<file path="src/rtl/h10_io_pkg.sv">
// Shared constants and channel state encoding for the H10 peripheral-bus responder.
package h10_io_pkg;

    localparam int CH_HTR = 0;
    localparam int CH_TO  = 1;
    localparam int CH_TI  = 2;
    localparam int CH_HTP = 3;

    // Reader status byte (DSEL=0001, DOPT=1)
    localparam int STAT_DRDY = 0;
    localparam int STAT_EOT  = 1;

    // ST_WAIT doubles as HOLD for the output channels
    typedef enum logic [2:0] {
        ST_IDLE,
        ST_FETCH,
        ST_SEND,
        ST_WAIT,
        ST_DONE
    } chan_state_t;

    function automatic int unsigned dly_min1(input int unsigned d);
        return (d == 0) ? 1 : d;
    endfunction

endpackage

</file>
<file path="src/rtl/h10_out_chan.sv">
// Output channel (TO / HTP): latches CPU byte, hands it to a valid/ready sink,
// then emulates device speed before raising DRDY.
module h10_out_chan
    import h10_io_pkg::*;
#(
    parameter int OUT_DLY = 4,
    parameter int CNT_W   = 16
) (
    input  logic       clk,
    input  logic       reset,
    input  logic       rise,
    input  logic       fall,
    input  logic [7:0] dout,
    output logic       x_valid,
    output logic [7:0] x_data,
    input  logic       x_ready,
    output logic       drdy,
    output logic       busy
);

    localparam logic [CNT_W-1:0] LOAD = CNT_W'(dly_min1(OUT_DLY));
    localparam logic [CNT_W-1:0] ONE  = CNT_W'(1);

    chan_state_t      state, state_n;
    logic [CNT_W-1:0] cnt, cnt_n;
    logic [7:0]       obuf, obuf_n;
    logic             drdy_q, drdy_n;

    always_ff @(posedge clk) begin
        if (reset) begin
            state  <= ST_IDLE;
            cnt    <= '0;
            obuf   <= '0;
            drdy_q <= 1'b0;
        end else begin
            state  <= state_n;
            cnt    <= cnt_n;
            obuf   <= obuf_n;
            drdy_q <= drdy_n;
        end
    end

    always_comb begin
        state_n = state;
        cnt_n   = cnt;
        obuf_n  = obuf;
        drdy_n  = drdy_q;
        if (fall) begin
            state_n = ST_IDLE;
            cnt_n   = '0;
            drdy_n  = 1'b0;
        end else begin
            case (state)
                // A new request while DONE restarts with the fresh byte
                ST_IDLE, ST_DONE: begin
                    if (rise) begin
                        obuf_n  = dout;
                        drdy_n  = 1'b0;
                        state_n = ST_SEND;
                    end
                end
                ST_SEND: begin
                    if (x_ready) begin
                        cnt_n   = LOAD;
                        state_n = ST_WAIT;
                    end
                end
                ST_WAIT: begin
                    if (cnt <= ONE) begin
                        cnt_n   = '0;
                        drdy_n  = 1'b1;
                        state_n = ST_DONE;
                    end else begin
                        cnt_n = cnt - ONE;
                    end
                end
                default: state_n = ST_IDLE;
            endcase
        end
    end

    assign x_valid = (state == ST_SEND);
    assign x_data  = obuf;
    assign drdy    = drdy_q;
    assign busy    = (state == ST_SEND) || (state == ST_WAIT);

endmodule

</file>
<file path="src/rtl/h10_io_resp.sv">
// Device-side responder for the H10 CPU peripheral bus: reader, typewriter
// in/out and punch channels bridged to byte streams.
module h10_io_resp
    import h10_io_pkg::*;
#(
    parameter int RD_DLY  = 4,
    parameter int OUT_DLY = 4,
    parameter int CNT_W   = 16
) (
    input  logic       clk,
    input  logic       reset,
    input  logic [3:0] H_DSEL,
    input  logic       H_DOPT,
    input  logic [3:0] H_DREQ,
    input  logic [7:0] H_DOUT,
    output logic [3:0] H_DRDY,
    output logic [7:0] H_DIN,
    input  logic       rd_valid,
    input  logic [7:0] rd_data,
    input  logic       rd_eot,
    output logic       rd_ready,
    input  logic       kb_valid,
    input  logic [7:0] kb_data,
    output logic       kb_ready,
    output logic       to_valid,
    output logic [7:0] to_data,
    input  logic       to_ready,
    output logic       pu_valid,
    output logic [7:0] pu_data,
    input  logic       pu_ready
);

    localparam logic [CNT_W-1:0] RD_LOAD = CNT_W'(dly_min1(RD_DLY));
    localparam logic [CNT_W-1:0] ONE     = CNT_W'(1);

    logic [3:0] req_q, rise, fall;
    logic       tisel_q;

    chan_state_t      rd_state, rd_state_n;
    logic [CNT_W-1:0] rd_cnt, rd_cnt_n;
    logic [7:0]       rbuf, rbuf_n;
    logic             eot_flag, eot_n;
    logic             drdy0, drdy0_n;

    logic       kfull, ti_consume;
    logic [7:0] kbuf;
    logic [7:0] din_q, din_n;
    logic       drdy1, drdy3, busy1, busy3;
    logic       unused_sig;

    always_ff @(posedge clk) begin
        if (reset) begin
            req_q   <= '0;
            tisel_q <= 1'b0;
        end else begin
            req_q   <= H_DREQ;
            tisel_q <= H_DSEL[CH_TI];
        end
    end

    assign rise = H_DREQ & ~req_q;
    assign fall = ~H_DREQ & req_q;

    always_ff @(posedge clk) begin
        if (reset) begin
            rd_state <= ST_IDLE;
            rd_cnt   <= '0;
            rbuf     <= '0;
            eot_flag <= 1'b0;
            drdy0    <= 1'b0;
        end else begin
            rd_state <= rd_state_n;
            rd_cnt   <= rd_cnt_n;
            rbuf     <= rbuf_n;
            eot_flag <= eot_n;
            drdy0    <= drdy0_n;
        end
    end

    always_comb begin
        rd_state_n = rd_state;
        rd_cnt_n   = rd_cnt;
        rbuf_n     = rbuf;
        eot_n      = eot_flag;
        drdy0_n    = drdy0;
        if (fall[CH_HTR]) begin
            // Abort: a byte still in its tape-delay window is thrown away
            rd_state_n = ST_IDLE;
            rd_cnt_n   = '0;
            drdy0_n    = 1'b0;
            if (rd_state == ST_WAIT) rbuf_n = '0;
        end else begin
            case (rd_state)
                ST_IDLE: begin
                    if (rise[CH_HTR]) begin
                        drdy0_n    = 1'b0;
                        rd_state_n = ST_FETCH;
                    end
                end
                ST_FETCH: begin
                    if (rd_valid) begin
                        rbuf_n     = rd_data;
                        rd_cnt_n   = RD_LOAD;
                        rd_state_n = ST_WAIT;
                    end else if (rd_eot) begin
                        eot_n = 1'b1;
                    end
                end
                ST_WAIT: begin
                    if (rd_cnt <= ONE) begin
                        rd_cnt_n   = '0;
                        drdy0_n    = 1'b1;
                        rd_state_n = ST_DONE;
                    end else begin
                        rd_cnt_n = rd_cnt - ONE;
                    end
                end
                ST_DONE: ;
                default: rd_state_n = ST_IDLE;
            endcase
        end
    end

    assign rd_ready = (rd_state == ST_FETCH);

    // Keyboard byte is consumed when the CPU deselects TI after a data read
    assign ti_consume = tisel_q & ~H_DSEL[CH_TI] & ~H_DOPT;

    always_ff @(posedge clk) begin
        if (reset) begin
            kfull <= 1'b0;
            kbuf  <= '0;
        end else if (kfull) begin
            if (ti_consume) kfull <= 1'b0;
        end else if (kb_valid) begin
            kbuf  <= kb_data;
            kfull <= 1'b1;
        end
    end

    assign kb_ready = ~kfull & ~reset;

    h10_out_chan #(.OUT_DLY(OUT_DLY), .CNT_W(CNT_W)) u_to (
        .clk     (clk),
        .reset   (reset),
        .rise    (rise[CH_TO]),
        .fall    (fall[CH_TO]),
        .dout    (H_DOUT),
        .x_valid (to_valid),
        .x_data  (to_data),
        .x_ready (to_ready),
        .drdy    (drdy1),
        .busy    (busy1)
    );

    h10_out_chan #(.OUT_DLY(OUT_DLY), .CNT_W(CNT_W)) u_htp (
        .clk     (clk),
        .reset   (reset),
        .rise    (rise[CH_HTP]),
        .fall    (fall[CH_HTP]),
        .dout    (H_DOUT),
        .x_valid (pu_valid),
        .x_data  (pu_data),
        .x_ready (pu_ready),
        .drdy    (drdy3),
        .busy    (busy3)
    );

    assign unused_sig = ^{rise[CH_TI], fall[CH_TI], busy3};

    always_comb begin
        din_n = 8'h00;
        case (H_DSEL)
            4'b0001: begin
                if (H_DOPT) begin
                    din_n[STAT_DRDY] = drdy0;
                    din_n[STAT_EOT]  = eot_flag;
                end else begin
                    din_n = rbuf;
                end
            end
            4'b0010: if (H_DOPT) din_n = {7'b0, ~busy1};
            4'b0100: din_n = kbuf;
            default: din_n = 8'h00;
        endcase
    end

    always_ff @(posedge clk) begin
        if (reset) din_q <= '0;
        else       din_q <= din_n;
    end

    assign H_DIN  = din_q;
    assign H_DRDY = {drdy3, kfull, drdy1, drdy0};

endmodule
</file>
<file path="config.mk">
export PLATFORM = ihp-sg13g2
export DESIGN_NAME = h10_io_resp
export DESIGN_NICKNAME = d
export VERILOG_FILES = /design/src/rtl/h10_io_pkg.sv /design/src/rtl/h10_out_chan.sv /design/src/rtl/h10_io_resp.sv
export SDC_FILE = /design/constraint.sdc
export NUM_CORES = 1
export LEC_CHECK = 0
export ABC_AREA = 0
export BUFFER_PORTS_ARGS = -buffer_cell sg13g2_buf_2
export CAP_MARGIN = 25
export CORE_MARGIN = 35
export CORE_UTILIZATION = 59
export CTS_BUF_LIST = sg13g2_buf_8
export CTS_CLUSTER_DIAMETER = 40
export DETAILED_ROUTE_END_ITERATION = 10
export PLACE_DENSITY = 0.85
export SLEW_MARGIN = 25
export SYNTH_ARGS = -nofsm -noshare
export SYNTH_HDL_FRONTEND = slang
export SYNTH_SLANG_ARGS = --single-unit
</file>
<file path="constraint.sdc">
create_clock -name clk -period 1.9 [get_ports clk]
set_clock_uncertainty 0.2 [all_clocks]
set_input_delay 0.095 -clock clk [delete_from_list [all_inputs] [get_ports clk]]
set_output_delay 0.095 -clock clk [all_outputs]
set_load 0.03 [all_outputs]
</file>
<file path="ihp-sg13g2_excerpts/config.mk">
# From ihp-sg13g2/config.mk (excerpt)
# The design's config.mk overrides what is set with ?=.
export DONT_USE_CELLS += \
sg13g2_lgcp_1 \
sg13g2_sighold \
sg13g2_slgcp_1 \
sg13g2_dfrbp_2
export MIN_ROUTING_LAYER    ?= Metal2
export MAX_ROUTING_LAYER    ?= Metal5
</file>
<file path="ihp-sg13g2_excerpts/tech.lef">
# From ihp-sg13g2/lef/sg13g2_tech.lef (excerpt)
LAYER Metal2
  TYPE ROUTING ;
  DIRECTION VERTICAL ;
  PITCH 0.48 ;
  WIDTH 0.20 ;
END Metal2
LAYER Metal3
  TYPE ROUTING ;
  DIRECTION HORIZONTAL ;
  PITCH 0.42 ;
  WIDTH 0.20 ;
END Metal3
LAYER Metal4
  TYPE ROUTING ;
  DIRECTION VERTICAL ;
  PITCH 0.48 ;
  WIDTH 0.20 ;
END Metal4
LAYER Metal5
  TYPE ROUTING ;
  DIRECTION HORIZONTAL ;
  PITCH 0.42 ;
  WIDTH 0.20 ;
END Metal5
# From ihp-sg13g2/lef/sg13g2_stdcell.lef (excerpt)
SITE CoreSite
  CLASS CORE ;
  SIZE 0.48 BY 3.78 ;
END CoreSite
</file>
<file path="ihp-sg13g2_excerpts/setRC.tcl">
# From ihp-sg13g2/setRC.tcl (excerpt)
# kohm/um and pF/um, for estimates until the routed wires are extracted.
set_layer_rc -layer Metal2 -resistance 2.53519E-03 -capacitance 1.69121E-04
set_layer_rc -layer Metal3 -resistance 1.54329E-03 -capacitance 1.82832E-04
set_layer_rc -layer Metal4 -resistance 6.31424E-04 -capacitance 1.66454E-04
set_layer_rc -layer Metal5 -resistance 6.84051E-04 -capacitance 8.57431E-05
set_wire_rc -signal -resistance 2.07259E-03 -capacitance 1.73072E-04
set_wire_rc -clock -resistance 2.48603E-03 -capacitance 1.44812E-04
</file>
<file path="ihp-sg13g2_excerpts/cells.lib">
/* Parts of the Liberty data used for synthesis and timing (excerpt, values as in the source).
   Cells: for some kinds of gate, the type with the most instances after synthesis of the first run.
   Some cells of the worst setup path after synthesis of the first run are included. Delay tables
   are given for some arcs of that path. The other tables are samples, cut to their first index
   points. Other cells, attributes and tables are omitted. */
/* ihp-sg13g2/lib/sg13g2_stdcell_typ_1p20V_25C.lib */
library (sg13g2_stdcell_typ_1p20V_25C) {
  delay_model : table_lookup;
  capacitive_load_unit (1,pf);
  leakage_power_unit : "1pW";
  time_unit : "1ns";
  voltage_unit : "1V";
  nom_temperature : 25;
  nom_voltage : 1.2;
  operating_conditions (sg13g2_stdcell_typ_1p20V_25C) {
    process : 1;
    temperature : 25;
    voltage : 1.2;
  }
  lu_table_template (TIMING_DELAY_7x7ds1) {
    variable_1 : input_net_transition;
    variable_2 : total_output_net_capacitance;
  }
  power_lut_template (passive_POWER_7x1ds1) {
    variable_1 : input_transition_time;
  }
  cell (sg13g2_a21oi_1) {
    area : 9.072;
    cell_leakage_power : 114.477;
    pin (Y) {
      direction : "output";
      function : "!((A1*A2)+B1)";
    }
    pin (A1) {
      direction : "input";
      capacitance : 0.00301392;
    }
    pin (A2) {
      direction : "input";
      capacitance : 0.00304949;
    }
    pin (B1) {
      direction : "input";
      capacitance : 0.00287829;
    }
  }
  cell (sg13g2_buf_16) {
    area : 45.36;
    pin (X) {
      direction : "output";
      function : "A";
      timing () {
        related_pin : "A";
        timing_sense : positive_unate;
        timing_type : combinational;
        cell_fall (TIMING_DELAY_7x7ds1) {
          index_1 ("0.0186, 0.0966, 0.174, 0.3294, 0.6408, 1.263, 2.5074");
          index_2 ("0.001, 0.3744, 0.624, 1.0368, 1.728, 2.88, 4.8");
          values ( \
            "0.0631229, 0.12956, 0.165312, 0.223308, 0.320019, 0.480939, 0.749005", \
            "0.100157, 0.167888, 0.203552, 0.261638, 0.358405, 0.519348, 0.78702", \
            "0.124746, 0.194519, 0.230303, 0.288416, 0.385101, 0.546034, 0.813954", \
            "0.160312, 0.234926, 0.270804, 0.328902, 0.425571, 0.586231, 0.854067", \
            "0.208986, 0.292811, 0.329244, 0.386726, 0.482565, 0.643289, 0.910704", \
            "0.26891, 0.367907, 0.406347, 0.464199, 0.560185, 0.719694, 0.985989", \
            "0.346639, 0.465055, 0.50836, 0.569306, 0.66554, 0.826143, 1.0922" \
          );
        }
      }
    }
    pin (A) {
      direction : "input";
      capacitance : 0.0170499;
    }
  }
  cell (sg13g2_dfrbpq_1) {
    area : 48.9888;
    cell_leakage_power : 510.516;
    pin (Q) {
      direction : "output";
      function : "IQ";
      timing () {
        related_pin : "CLK";
        timing_sense : non_unate;
        timing_type : rising_edge;
        cell_fall (TIMING_DELAY_7x7ds1) {
          index_1 ("0.0186, 0.0966, 0.174, 0.3294, 0.6408, 1.263, 2.5074");
          index_2 ("0.001, 0.0234, 0.039, 0.0648, 0.108, 0.18, 0.3");
          values ( \
            "0.154285, 0.209118, 0.243731, 0.300859, 0.396453, 0.555453, 0.820278", \
            "0.191894, 0.246853, 0.281603, 0.338701, 0.434144, 0.593605, 0.857955", \
            "0.217177, 0.272107, 0.306819, 0.363899, 0.459339, 0.618299, 0.883161", \
            "0.253708, 0.308658, 0.343414, 0.400468, 0.495945, 0.654813, 0.919667", \
            "0.304544, 0.359502, 0.394272, 0.451322, 0.546755, 0.705678, 0.97054", \
            "0.373717, 0.428682, 0.463415, 0.520528, 0.615938, 0.774976, 1.03977", \
            "0.460282, 0.51517, 0.549932, 0.607023, 0.702482, 0.861511, 1.12629" \
          );
        }
      }
    }
    pin (CLK) {
      direction : "input";
      capacitance : 0.00276968;
      internal_power () {
        rise_power (passive_POWER_7x1ds1) {
          index_1 ("0.0186, 0.0966, 0.174");
          values ( \
            "0.0110468, 0.0106605, 0.0106869" \
          );
        }
      }
    }
    pin (D) {
      direction : "input";
      capacitance : 0.00141962;
    }
    pin (RESET_B) {
      direction : "input";
      capacitance : 0.00508666;
    }
    ff (IQ,IQN) {
      clear : "RESET_B'";
      clocked_on : "CLK";
      next_state : "D";
    }
  }
  cell (sg13g2_nand2_1) {
    area : 7.2576;
    cell_leakage_power : 81.2456;
    pin (Y) {
      direction : "output";
      function : "!(A*B)";
    }
    pin (A) {
      direction : "input";
      capacitance : 0.00288593;
    }
    pin (B) {
      direction : "input";
      capacitance : 0.00297812;
    }
  }
  cell (sg13g2_nor2_1) {
    area : 7.2576;
    cell_leakage_power : 82.9235;
    pin (Y) {
      direction : "output";
      function : "!(A+B)";
    }
    pin (A) {
      direction : "input";
      capacitance : 0.00304068;
    }
    pin (B) {
      direction : "input";
      capacitance : 0.00291906;
    }
  }
  cell (sg13g2_o21ai_1) {
    area : 9.072;
    cell_leakage_power : 126.64;
    pin (Y) {
      direction : "output";
      function : "!((A1+A2)*B1)";
    }
    pin (A1) {
      direction : "input";
      capacitance : 0.00337155;
    }
    pin (A2) {
      direction : "input";
      capacitance : 0.0033406;
    }
    pin (B1) {
      direction : "input";
      capacitance : 0.00320963;
    }
  }
}
</file>
# After elaboration in Yosys (flattened, before gate mapping)
# Index checks and enable logic that the tools add are counted.
# classes
n_addsub	3
n_lt_le_gt_ge	3
n_eq_ne	22
muxes	41
bitwise_logic	17
reduce_logical	31
# ops
op	n
$mux W16	6
$pmux W16 S2	3
$le A16 B1 Y1 const B	3
$sub A16 B1 Y16 const B	3
$mux W8	4
$mux W3	9
$pmux W8 S3	1
$reduce_and A3 Y1	8
$pmux W3 S3	2
$reduce_bool A2 Y1	8
$eq A3 B2 Y1 const B	5
$ne A2 B1 Y1 const B	6
$pmux W3 S4	1
$mux W1	10
$not A1 Y1	10
$reduce_or A2 Y1	5
$eq A3 B3 Y1 const B	3
$logic_not A3 Y1	3
$and A4 B4 Y4	2
$ne A2 B2 Y1 const B	4
$not A4 Y4	2
$reduce_and A2 Y1	4
$reduce_and A4 Y1	2
$mux W6	1
8 further kinds	12
# totals
reg_bits	107
out_inout_bits	32
word_cells	135

# Depth between registers and ports, before layout
# Gate-level depths: netlist of the first run.
# logic_depth
depth_word	5
mapped_depth	8
depth_no_buf	5

# Hierarchy
# Synthesis of the first run repeated with hierarchy kept, for this count alone.
# hier_totals
cells_unflattened	583
area_unflattened_um2	9724.4
# by_module_without_submodules
mod	n_inst	cells_each	area_each_um2	seq_area_each_um2
h10_io_resp	1	256	4401.1	2449.4
h10_out_chan (u_to)	1	160	2676.2	1371.7
h10_out_chan (u_htp)	1	167	2647.1	1371.7

# Least setup slack after synthesis of the first run
# No wires, ideal clock.
# synth_timing
kind	reg2reg
startpoint	register u_htp.cnt[1]
endpoint	register u_htp.cnt[13]
arrival_time_ps	1104
required_time_ps	1580
path_slack_ps	477
path_stages_with_launch	9
path_buffers	3
path_cell_list	dfrbpq_1 -> buf_16 -> or4_1 -> buf_4 -> or4_1 -> buf_4 -> or3_1 -> xor2_1 -> nor2_2
# synth_between
elab_chain_len	3
word_cells_on_any_way	4
cone_classes	add/sub: 1; order compare: 1; mux: 2
# synth_lines
item	line	source
start: declaration	h10_out_chan.sv:25	logic [CNT_W-1:0] cnt, cnt_n;
start signal: assignment	h10_out_chan.sv:37	cnt <= cnt_n;
$sub A16 B1 Y16 / $le A16 B1 Y1 (equally long branches)	h10_out_chan.sv:74, h10_out_chan.sv:69	
$mux W16 *	h10_out_chan.sv:69	if (cnt <= ONE) begin
$pmux W16 S2 *	h10_out_chan.sv:53	case (state)
# Mark *: on every way between the ends. The rest lies on a longest branch, timed or not.
# A chain may end at the register's enable or synchronous reset.

# Worst setup path in the final report of the first run
# layout_timing
startpoint	input H_DREQ[0]
endpoint	register rbuf[4]
# layout_between
elab_chain_len	4
word_cells_on_any_way	7
cone_classes	eq/ne: 1; mux: 1; bitwise: 2; reduce/logical: 3
# layout_lines
item	line	source
start: declaration	h10_io_resp.sv:14	input logic [3:0] H_DREQ,
$not A4 Y4 *	h10_io_resp.sv:62	assign fall = ~H_DREQ & req_q;
$and A4 B4 Y4 *	h10_io_resp.sv:62	
$ne A2 B1 Y1 (no source line) / $reduce_bool A2 Y1 (equally long branches)	-	
$reduce_and A3 Y1 (no source line)	-	
end signal: assignment	h10_io_resp.sv:74	rbuf <= rbuf_n;
end: declaration	h10_io_resp.sv:41	logic [7:0] rbuf, rbuf_n;
# Marked as above.

# Cells and area after synthesis of the first run, for the excerpt's cell types
# synth_cells_by_type
lib_cell	n	area_um2
dfrbpq_1	106	5192.8
nand2_1	86	624.2
a21oi_1	63	571.5
nor2_1	61	442.7
o21ai_1	31	281.2
buf_16	1	45.4
types not in the excerpt (30)	248	2710.0
total	596	9867.8

# Slew, load and delay along the worst setup path after synthesis of the first run
# No wires, ideal clock.
# synth_launch
kind	reg2reg
launch_clock_arrival_ns	0.0000
# synth_arcs
lib_cell	pins	edge_in_out	input_transition_ns	fanout	output_load_pF	cell_delay_ns
dfrbpq_1	CLK -> Q	rise -> fall	0.0000	1	0.0168	0.1839
buf_16	A -> X	fall -> fall	0.0597	9	0.0256	0.0870
or4_1	B -> X	fall -> fall	0.0222	1	0.0036	0.1924
buf_4	A -> X	fall -> fall	0.0439	5	0.0143	0.0838
or4_1	C -> X	fall -> fall	0.0269	1	0.0036	0.1788
buf_4	A -> X	fall -> fall	0.0438	7	0.0207	0.0883
or3_1	C -> X	fall -> fall	0.0315	2	0.0081	0.1411
xor2_1	B -> X	fall -> fall	0.0496	1	0.0055	0.1056
nor2_2	B -> Y	fall -> rise	0.0577	1	0.0014	0.0427
# synth_path_end
arrival_time_ns	1.1037
required_time_ns	1.5804
path_slack_ns	0.4768

==> results of run 1 <==
[final cells by class]
| cell class | count | area [um2] | share of cell area |
|---|---|---|---|
| sequential | 106 | 5190 | 0.426 |
| multi-input combinational | 432 | 4160 | 0.342 |
| timing repair buffer | 136 | 1510 | 0.124 |
| tie | 106 | 769 | 0.0632 |
| clock buffer | 17 | 401 | 0.0329 |
| inverter | 19 | 103 | 0.00849 |
| clock inverter | 6 | 32.7 | 0.00268 |
[cell usage in the layout, fill, tap and decap left out, types with 18 or more instances in the layout]
cell           netlist  routed
a21oi_1             63      63
a22oi_1             19      19
buf_1               24      22
buf_2                5      70
dfrbpq_1           106     106
dlygate4sd3_1        0      44
inv_1               19      25
nand2_1             86      86
nand3_1             18      18
nor2_1              61      60
o21ai_1             31      31
tiehi                1     106
[repair_timing]
item | in CTS | in global routing
endpoints found under the hold margin | 59 | 0
setup buffers | 0 | 2
resized for setup | 0 | 2
hold buffers | 44 | 0
endpoints found under the setup margin | 0 | 1
[registers in the layout, summed over array words and instances (netlist names)]
signal / count
H_DIN: 8
drdy0: 1
eot_flag: 1
kbuf: 8
kfull: 1
rbuf: 8
rd_cnt: 16
rd_state: 3
req_q: 3
tisel_q: 1
u_htp.cnt: 16
u_htp.drdy: 1
u_htp.state: 3
u_htp.x_data: 8
u_to.cnt: 16
u_to.drdy: 1
u_to.state: 3
u_to.x_data: 8
[cell families after synthesis]
family	synth area share
mux	0.00919
compound gates	0.128
simple gates	0.263
xor+xnor	0.0206
other cells	0.000735
buf+inv	0.0519
flops	0.526
[power by group]
| group | total [mW] | internal, mW | switching [mW] |
|---|---|---|---|
| Sequential | 3.18 | 3.13 | 0.0496 |
| Clock | 1.19 | 0.662 | 0.524 |
| Combinational | 0.583 | 0.238 | 0.345 |
[worst paths after layout]
| kind | from | slack, ps | end |
|---|---|---|---|
| setup reg to reg | req_q[0] | 160 | rbuf[4] |
| hold / removal | H_DOPT | 40 | kfull |
| hold reg to reg | rd_cnt[15] | 90 | rd_cnt[15] |
| setup / recovery | H_DREQ[0] | 80 | rbuf[4] |
[stage by stage]
| step | worst slack, ps | cells | hold slack [ps] |
|---|---|---|---|
| 6_report | 83.6 | 822 | 35.8 |
| 2_1_floorplan | 477 | 701 | -44.3 |
| 3_3_place_gp | 353 | 753 | 62.4 |
| 4_1_cts | 23.0 | 820 | 13.9 |
| 3_5_place_dp | 285 | 753 | 66.4 |
| 5_1_grt | 46.7 | 822 | 32.9 |
[layer usage]
metal   vias to the layer above  share of wire  routed length [um]
Metal1                     2486              -                   -
Metal2                     2199           0.55               11000
Metal5                        -              0                   0
Metal3                      162           0.41                8110
Metal4                        0          0.040                 800
[worst reg2reg max path, delay by kind of cell, from the launching register on]
kind            cells  stage delay (ps)
simple gates        3              350
buf+inv             2              790
compound gates      1              100
flops               1              180
==> results.json, run 1 <==
{
  "status": "finished, violations left",
  "violations": "max-fanout violations",
  "period_share": 0.956,
  "drv_fanout": 1,
  "drive_above_1_share": 0.134,
  "fin_area_um2": 12200,
  "final_antenna_net_count": 0,
  "synth.cell_area_um2": 9870,
  "worst_pin_slew_ps": 365,
  "dieArea_um2": 39700,
  "leakage_nw": 324,
  "fin_tns_setup_ps": 0,
  "root_buffer": "buf_8",
  "antenna_found_initial": 0,
  "grt_overflow": 0,
  "synth_cell_type_count": 36,
  "clockBufferDepth": 2,
  "cp_slowest_stage_delay_ps": 400,
  "required_ps": 1810,
  "rows": 33,
  "synth_commonest_cells": "106 x dfrbpq_1, 86 x nand2_1, 63 x a21oi_1",
  "ctsHtreeMaxLevel": 4,
  "io_pins": 72,
  "cp_data_arrival_time_ps": 1730,
  "synth_warnings": 1,
  "worstPathMaxFanout": 6,
  "ys_ff_latch": 106,
  "drv_cap": 0,
  "metal3_usage": 0.0960,
  "final_core_util": 0.756,
  "dr.pass1.iters": 4,
  "drc_errors": 0,
  "grt_max_degree": 17,
  "via_count": 4847,
  "path_cells": "dlygate4sd3_1, buf_2, nor2b_2, nor2_2, nand2_1, dlygate4sd3_1, o21ai_1, dlygate4sd3_1",
  "hold_depth": 5,
  "slew_viol_final": 0,
  "yosysMostFrequentCell": "dfrbpq_1",
  "p_total_mw": 4.95,
  "dp_hpwl_mm": 15.1,
  "syn_inst": 596,
  "top_usage_layer": "Metal2",
  "worstHoldPathType": "input port to register",
  "grt_util_all_layers": 0.0662,
  "setup.worst_path.start_class": "input port",
  "crit_top_cell": "dlygate4sd3_1",
  "gp_congestion": 0.534,
  "cp.depth": 8,
  "ff2ff_path_depth": 6,
  "antenna-diode-count": 0,
  "clock_latency_ps": 230,
  "dr.first_iter.drc_count": 243,
  "wl_per_cell_um": 24.2,
  "coreArea_um2": 16100,
  "clock_sinks": 106,
  "fillCellCount": 671,
  "peakVddDrop_uv": 4170,
  "die_w_um": 199,
  "setup_viol": 0,
  "start_util": 0.613,
  "path_buf_inv": 4,
  "yosysSeqAreaShare": 0.526,
  "critPathSlowestCell": "dlygate4sd3_1",
  "slew_headroom": 0.854,
  "synth_ff_type": "dfrbpq_1",
  "endpoint_kind": "register",
  "finalCriticalPeriod_ps": 1820,
  "globalRoutemetal2Util": 0.178,
  "nWellTaps": 0,
  "placed_area_um2": 11000,
  "rsz0062_at_grt": "false",
  "use_metal4": 0,
  "grt_pass1_wl_mm": 30.8,
  "powerDensity_nw_per_um2": 407,
  "grt_pass1_vias": 4818,
  "numCtsBuffers": 17,
  "syn_avg_cell_area_um2": 16.6,
  "final_nets": 858,
  "fp.dieH_um": 199,
  "yosys.area.top_type": "dfrbpq_1",
  "synth_area_leaders": "dfrbpq_1 53%, nand2_1 6.3%, a21oi_1 5.8%, nor2_1 4.5%, o21ai_1 2.8%",
  "area_growth_pct": 23.4,
  "synth_top_area_frac": 0.526,
  "totalWireLength_mm": 19.9,
  "viasPerCell": 5.90,
  "hold_viol_final": 0,
  "clk_pin_slew_ps": 30,
  "fmax_ghz": 0.551,
  "port_buffers": 70,
  "path_delay_family": "buffers and inverters",
  "worstSetupPathType": "input port to register",
  "cts_tree": "done"
}
Note: power is estimated with default switching activity, not from simulation.
==> inputs of run 2 (changes only) <==
ABC_AREA = 1   (was 0)
PLACE_DENSITY = 0.86   (was 0.85)
==> run 2 against run 1 <==
  * The flow still finishes with violations (max-fanout violations)
  * Register-to-register slack got worse by 50 ps
  * Final cell count increased by 4.4%
  * Combinational power shrank 3%
  * Total power increased by 0.34%
  * Sequential power is essentially flat
  * Routed wire length is 0.71% lower
  * Design area fell by 2.1%
  * Worst hold slack better by 43 ps
  * Via count decreased by 0.76%
  * Worst setup slack improved by 26 ps
  * Die area down 2.5%
  * Critical path type is now register to register
  * Largest cell class unchanged
==> results.json, run 2 <==
{
  "grt_max_degree": 17,
  "dr.pass1.iters": 5,
  "required_ps": 1810,
  "worst_pin_slew_ps": 391,
  "slew_viol_final": 0,
  "postCtsHoldBufs": 40,
  "gp_congestion": 0.544,
  "leakage_nw": 292,
  "r2r_setup_slack_ps": 110,
  "cp_data_arrival_time_ps": 1700,
  "antenna_found_initial": 0,
  "critPathSlowestCell": "dlygate4sd3_1",
  "dr_wl_metal4_mm": 1.34,
  "dp_hpwl_mm": 13.8,
  "cts_tree": "done",
  "period_share": 0.942,
  "synth.cell_area_um2": 9490,
  "grt_overflow": 0,
  "root_buffer": "buf_8",
  "yosysMostFrequentCell": "dfrbpq_1",
  "clk_pin_slew_ps": 40,
  "setup_viol": 0,
  "clockBufferDepth": 2,
  "cp_slowest_stage_delay_ps": 380,
  "numCtsBuffers": 17,
  "powerDensity_nw_per_um2": 417,
  "routed-wl-metal3_mm": 8.03,
  "nWellTaps": 0,
  "yosys.area.top_type": "dfrbpq_1",
  "drc_errors": 0,
  "yosysSeqAreaShare": 0.547,
  "hold_path_end": "rd_cnt[15]",
  "die_w_um": 197,
  "port_buffers": 70,
  "drive_above_1_share": 0.129,
  "path_buf_inv": 3,
  "peakVddDrop_uv": 8750,
  "min_from": "rd_cnt[15]",
  "clock_latency_ps": 230,
  "hold_slack_ps": 79.2,
  "post_cts_resized": 0,
  "cts_setup_buffers": 0,
  "ff2ff_path_depth": 9,
  "worst_slack_ps": 109,
  "ctsHtreeMaxLevel": 4,
  "rsz0062_at_grt": "false",
  "r2r-end": "rbuf[2]",
  "wl_per_cell_um": 23.0,
  "final_cell_mix": "106 x dfrbpq_1, 106 x tiehi, 100 x nand2_1, 81 x a21oi_1, 80 x inv_1",
  "io_pins": 72,
  "grt_util_all_layers": 0.0672,
  "antenna-diode-count": 0,
  "coreArea_um2": 15300,
  "dr.first_iter.drc_count": 318,
  "worstPathMaxFanout": 8,
  "final_core_util": 0.778,
  "totalWireLength_mm": 19.8,
  "endpoint_kind": "register",
  "final_nets": 894,
  "worstSetupPathType": "register to register",
  "top_regs": "rd_cnt: 16 flops, u_htp.cnt: 16 flops, u_to.cnt: 16 flops",
  "path_cells": "nor2_1, nand2_1, inv_1, nand2_1, nor2_2, buf_1, a22oi_1, nor2_1, dlygate4sd3_1",
  "setup.worst_path.start_class": "register",
  "finalCriticalPeriod_ps": 1790,
  "synth_cell_type_count": 33,
  "clock_sinks": 106,
  "grt_pass1_vias": 4765,
  "dieArea_um2": 38700,
  "fin_tns_setup_ps": 0,
  "path_delay_family": "buffers and inverters",
  "synth_warnings": 1,
  "syn_inst": 621,
  "final_antenna_net_count": 0,
  "fp.dieH_um": 197,
  "drv_fanout": 1,
  "status": "finished, violations left",
  "hold_viol_final": 0,
  "hold_depth": 2,
  "synth_ff_type": "dfrbpq_1",
  "fillCellCount": 612,
  "violations": "max-fanout violations",
  "grt_pass1_wl_mm": 30.9,
  "start_util": 0.619,
  "area_growth_pct": 25.6,
  "viasPerCell": 5.61,
  "via_count": 4810,
  "rows": 32,
  "ys_ff_latch": 106,
  "slew_headroom": 0.844,
  "synth_commonest_cells": "106 x dfrbpq_1, 100 x nand2_1, 81 x a21oi_1",
  "synth_top_area_frac": 0.547,
  "drv_cap": 0,
  "dp_slack_ps": 421,
  "worstHoldPathType": "register to register",
  "fmax_ghz": 0.558,
  "syn_avg_cell_area_um2": 15.3,
  "worstReg2RegStart": "rd_state[1]",
  "synth_area_leaders": "dfrbpq_1 55%, a21oi_1 7.7%, nand2_1 7.6%, nor2_1 5.4%, inv_1 4.2%",
  "drt-metal2-wl_mm": 10.4
}
## run 2: worst max path at each step
| stage | from | depth (start not counted) | endpoint | slack (ps) |
|---|---|---|---|---|
| global placement | u_htp.state[2] | 7 | u_htp.cnt[13] | 480 |
| global route | rd_state[1] | 9 | rbuf[2] | 2 |
| CTS | rd_state[1] | 9 | rbuf[2] | 260 |
| finish | rd_state[1] | 9 | rbuf[2] | 110 |
| detailed placement | u_htp.cnt[4] | 9 | u_htp.cnt[7] | 420 |
| floorplan | rd_state[1] | 8 | rbuf[0] | 660 |
## run 2: per-layer routing
metal   global-route usage  part of all wire  vias up
Metal1                   -                 -     2473
Metal3              0.0988              0.41      187
Metal5                   0           0.00096        -
Metal4             0.00343             0.068        3
Metal2               0.175              0.52     2147
## run 2: logic make-up after synthesis
| logic type | count (synthesis) | synth area share |
|---|---|---|
| AOI/OAI and AO/OA | 149 | 0.151 |
| xor gates and xnor gates | 9 | 0.0138 |
| buffers and inverters | 101 | 0.0683 |
| DFF | 106 | 0.547 |
| muxes | 1 | 0.00191 |
| other | 1 | 0.000765 |
| and+or+nand+nor | 254 | 0.217 |
## run 2: layout make-up
class / instances / area, um2 / area share
Tie cell: 106 / 769 / 0.0645
Clock buffer: 17 / 401 / 0.0336
Inverter: 79 / 439 / 0.0368
Sequential cell: 106 / 5190 / 0.436
Clock inverter: 6 / 32.7 / 0.00274
Timing Repair Buffer: 131 / 1440 / 0.121
Multi-Input combinational cell: 413 / 3640 / 0.306
## run 2: metrics by stage
| stage | power, mW | std cells | instance area (um2) |
|---|---|---|---|
| 6_report | 4.97 | 858 | 11900 |
| 2_1_floorplan | 3.57 | 726 | 10300 |
| 3_5_place_dp | 3.71 | 795 | 10800 |
| 3_3_place_gp | 3.69 | 795 | 10800 |
| 5_1_grt | 5.13 | 858 | 11900 |
| 4_1_cts | 4.95 | 858 | 11900 |
## run 2: where the power goes
part | internal (mW) | switching, mW
registers | 3.15 | 0.0435
clock network | 0.662 | 0.548
logic | 0.211 | 0.355
total | 4.02 | 0.947
## run 2: worst register-to-register path: cells and delay by family, from the launching register on
family / cells / stage delay (ps)
flops: 1 / 210
buf+inv: 3 / 650
simple gates: 5 / 490
compound gates: 1 / 130
==> inputs of run 3 (changes only) <==
MAX_ROUTING_LAYER = Metal4   (was unset)
==> run 3 against run 2 <==
  * The flow still finishes with violations (max-fanout violations)
  * Worst setup slack got worse by 1.2 ps
  * Critical path type unchanged
  * Design area did not move
  * Non-clock buffer count did not move
  * Critical endpoint unchanged
  * Clock power barely moved
  * Maximum frequency barely moved
  * Sequential cell count did not move
==> results.json, run 3 (synthesis gave the netlist of run 2 again) <==
{
  "power_frac_comb": 0.114,
  "dr.first_iter.drc_count": 313,
  "final_nets": 894,
  "peakVddDrop_uv": 8720,
  "swShare": 0.192,
  "status": "finished, violations left",
  "final_cell_mix": "106 x dfrbpq_1, 106 x tiehi, 100 x nand2_1, 81 x a21oi_1, 80 x inv_1",
  "dp_hpwl_mm": 13.8,
  "grt_pass1_vias": 4783,
  "worst_pin_slew_ps": 401,
  "fin_area_um2": 11900,
  "clk_pin_slew_ps": 40,
  "r2r_setup_slack_ps": 110,
  "final_core_util": 0.778,
  "nWellTaps": 0,
  "post_cts_resized": 0,
  "numCtsBuffers": 17,
  "leakage_nw": 292,
  "grt_overflow": 0,
  "worst_slack_ps": 108,
  "clock_sinks": 106,
  "p_total_mw": 4.97,
  "ff2ff_path_depth": 9,
  "required_ps": 1820,
  "seqPwrFrac": 0.642,
  "io_pins": 72,
  "hold_path_end": "rd_cnt[15]",
  "drv_fanout": 1,
  "wl_per_cell_um": 23.0,
  "gp_congestion": 0.677,
  "dp_slack_ps": 421,
  "root_buffer": "buf_8",
  "slew_headroom": 0.840,
  "critPathSlowestCell": "dlygate4sd3_1",
  "fin_tns_setup_ps": 0,
  "placed_area_um2": 10800,
  "p_sw_mw": 0.952,
  "area_growth_pct": 25.6,
  "antenna_found_initial": 0,
  "endpoint_kind": "register",
  "dr.pass1.iters": 4,
  "fillCellCount": 612,
  "start_util": 0.619,
  "ctsHtreeMaxLevel": 4,
  "via_count": 4801,
  "min_from": "rd_cnt[15]",
  "violations": "max-fanout violations",
  "fmax_ghz": 0.558,
  "dieArea_um2": 38700,
  "grt_pass1_wl_mm": 31.1,
  "finalNonFillerCells": 858,
  "worstSetupPathType": "register to register",
  "totalWireLength_mm": 19.7,
  "drv_cap": 0,
  "worstPathMaxFanout": 8,
  "p_clk_frac": 0.245,
  "powerDensity_nw_per_um2": 417,
  "fp.dieH_um": 197,
  "period_share": 0.943,
  "final_antenna_net_count": 0,
  "worstHoldPathType": "register to register",
  "die_w_um": 197,
  "drive_above_1_share": 0.129,
  "place_inst": 795,
  "clockBufferDepth": 2,
  "internal_power_mw": 4.02,
  "drc_errors": 0,
  "cp_data_arrival_time_ps": 1710,
  "port_buffers": 70,
  "coreArea_um2": 15300,
  "multi_input_area_um2": 3640,
  "rsz0062_at_grt": "false",
  "path_cells": "nor2_1, nand2_1, inv_1, nand2_1, nor2_2, buf_1, a22oi_1, nor2_1, dlygate4sd3_1",
  "regArea_um2": 5190,
  "top_regs": "rd_cnt: 16 flops, u_htp.cnt: 16 flops, u_to.cnt: 16 flops",
  "r2r-end": "rbuf[2]",
  "clock_latency_ps": 230,
  "cp_slowest_stage_delay_ps": 380,
  "setup.worst_path.start_class": "register",
  "setup_viol": 0,
  "viasPerCell": 5.60,
  "slew_viol_final": 0,
  "grt_util_all_layers": 0.0930,
  "antenna-diode-count": 0,
  "hold_viol_final": 0,
  "hold_depth": 2,
  "rows": 32,
  "cts_tree": "done",
  "worstReg2RegStart": "rd_state[1]",
  "grt_max_degree": 17,
  "hold_slack_ps": 80.8,
  "finalCriticalPeriod_ps": 1790
}
==> run 3: layout make-up <==
cell class              count  share of cell area
clock buffers              17              0.0336
inverters                  79              0.0368
multi-input cells         413               0.306
flip-flops and latches    106               0.436
clock inverters             6             0.00274
repair buffers            131               0.121
tie cells                 106              0.0645
==> run 3: power by group through the flow <==
stage	registers [mW]	clock network [mW]	logic [mW]
finish	3.19	1.22	0.565
global route	3.20	1.30	0.627
CTS	3.19	1.22	0.546
global placement	3.21	0	0.475
floorplan	3.24	0	0.334
detailed placement	3.22	0	0.490
==> run 3: worst max-delay path by stage <==
stage | startpoint | depth (start not counted) | slack (ps) | endpoint
6_report | rd_state[1] | 9 | 110 | rbuf[2]
2_1_floorplan | rd_state[1] | 8 | 660 | rbuf[0]
4_1_cts | rd_state[1] | 9 | 260 | rbuf[2]
3_3_place_gp | u_htp.state[2] | 7 | 480 | u_htp.cnt[13]
3_5_place_dp | u_htp.cnt[4] | 9 | 420 | u_htp.cnt[7]
5_1_grt | rd_state[1] | 9 | 6 | rbuf[2]
==> run 3: routing by layer <==
layer   vias up  share of wire  global-route usage  routed length [um]
Metal5        -              0                   -                   0
Metal4        0          0.066             0.00376                1290
Metal3      184           0.41              0.0991                8040
Metal2     2141           0.53               0.174               10400
Metal1     2476              -                   -                   -
==> run 3: worst max-delay path, delay by kind of cell (launching register included) <==
family | cells | cell delay, ps
AOI/OAI and AO/OA | 1 | 130
buffers and inverters | 3 | 640
DFF | 1 | 210
and+or+nand+nor | 5 | 490
==> run 3: what timing repair did <==
action | 4_1_cts | 5_1_grt
hold buffers | 40 | 0
endpoints found under the setup margin | 0 | 0
hold endpoints to repair | 48 | 0
setup buffers | 0 | 0
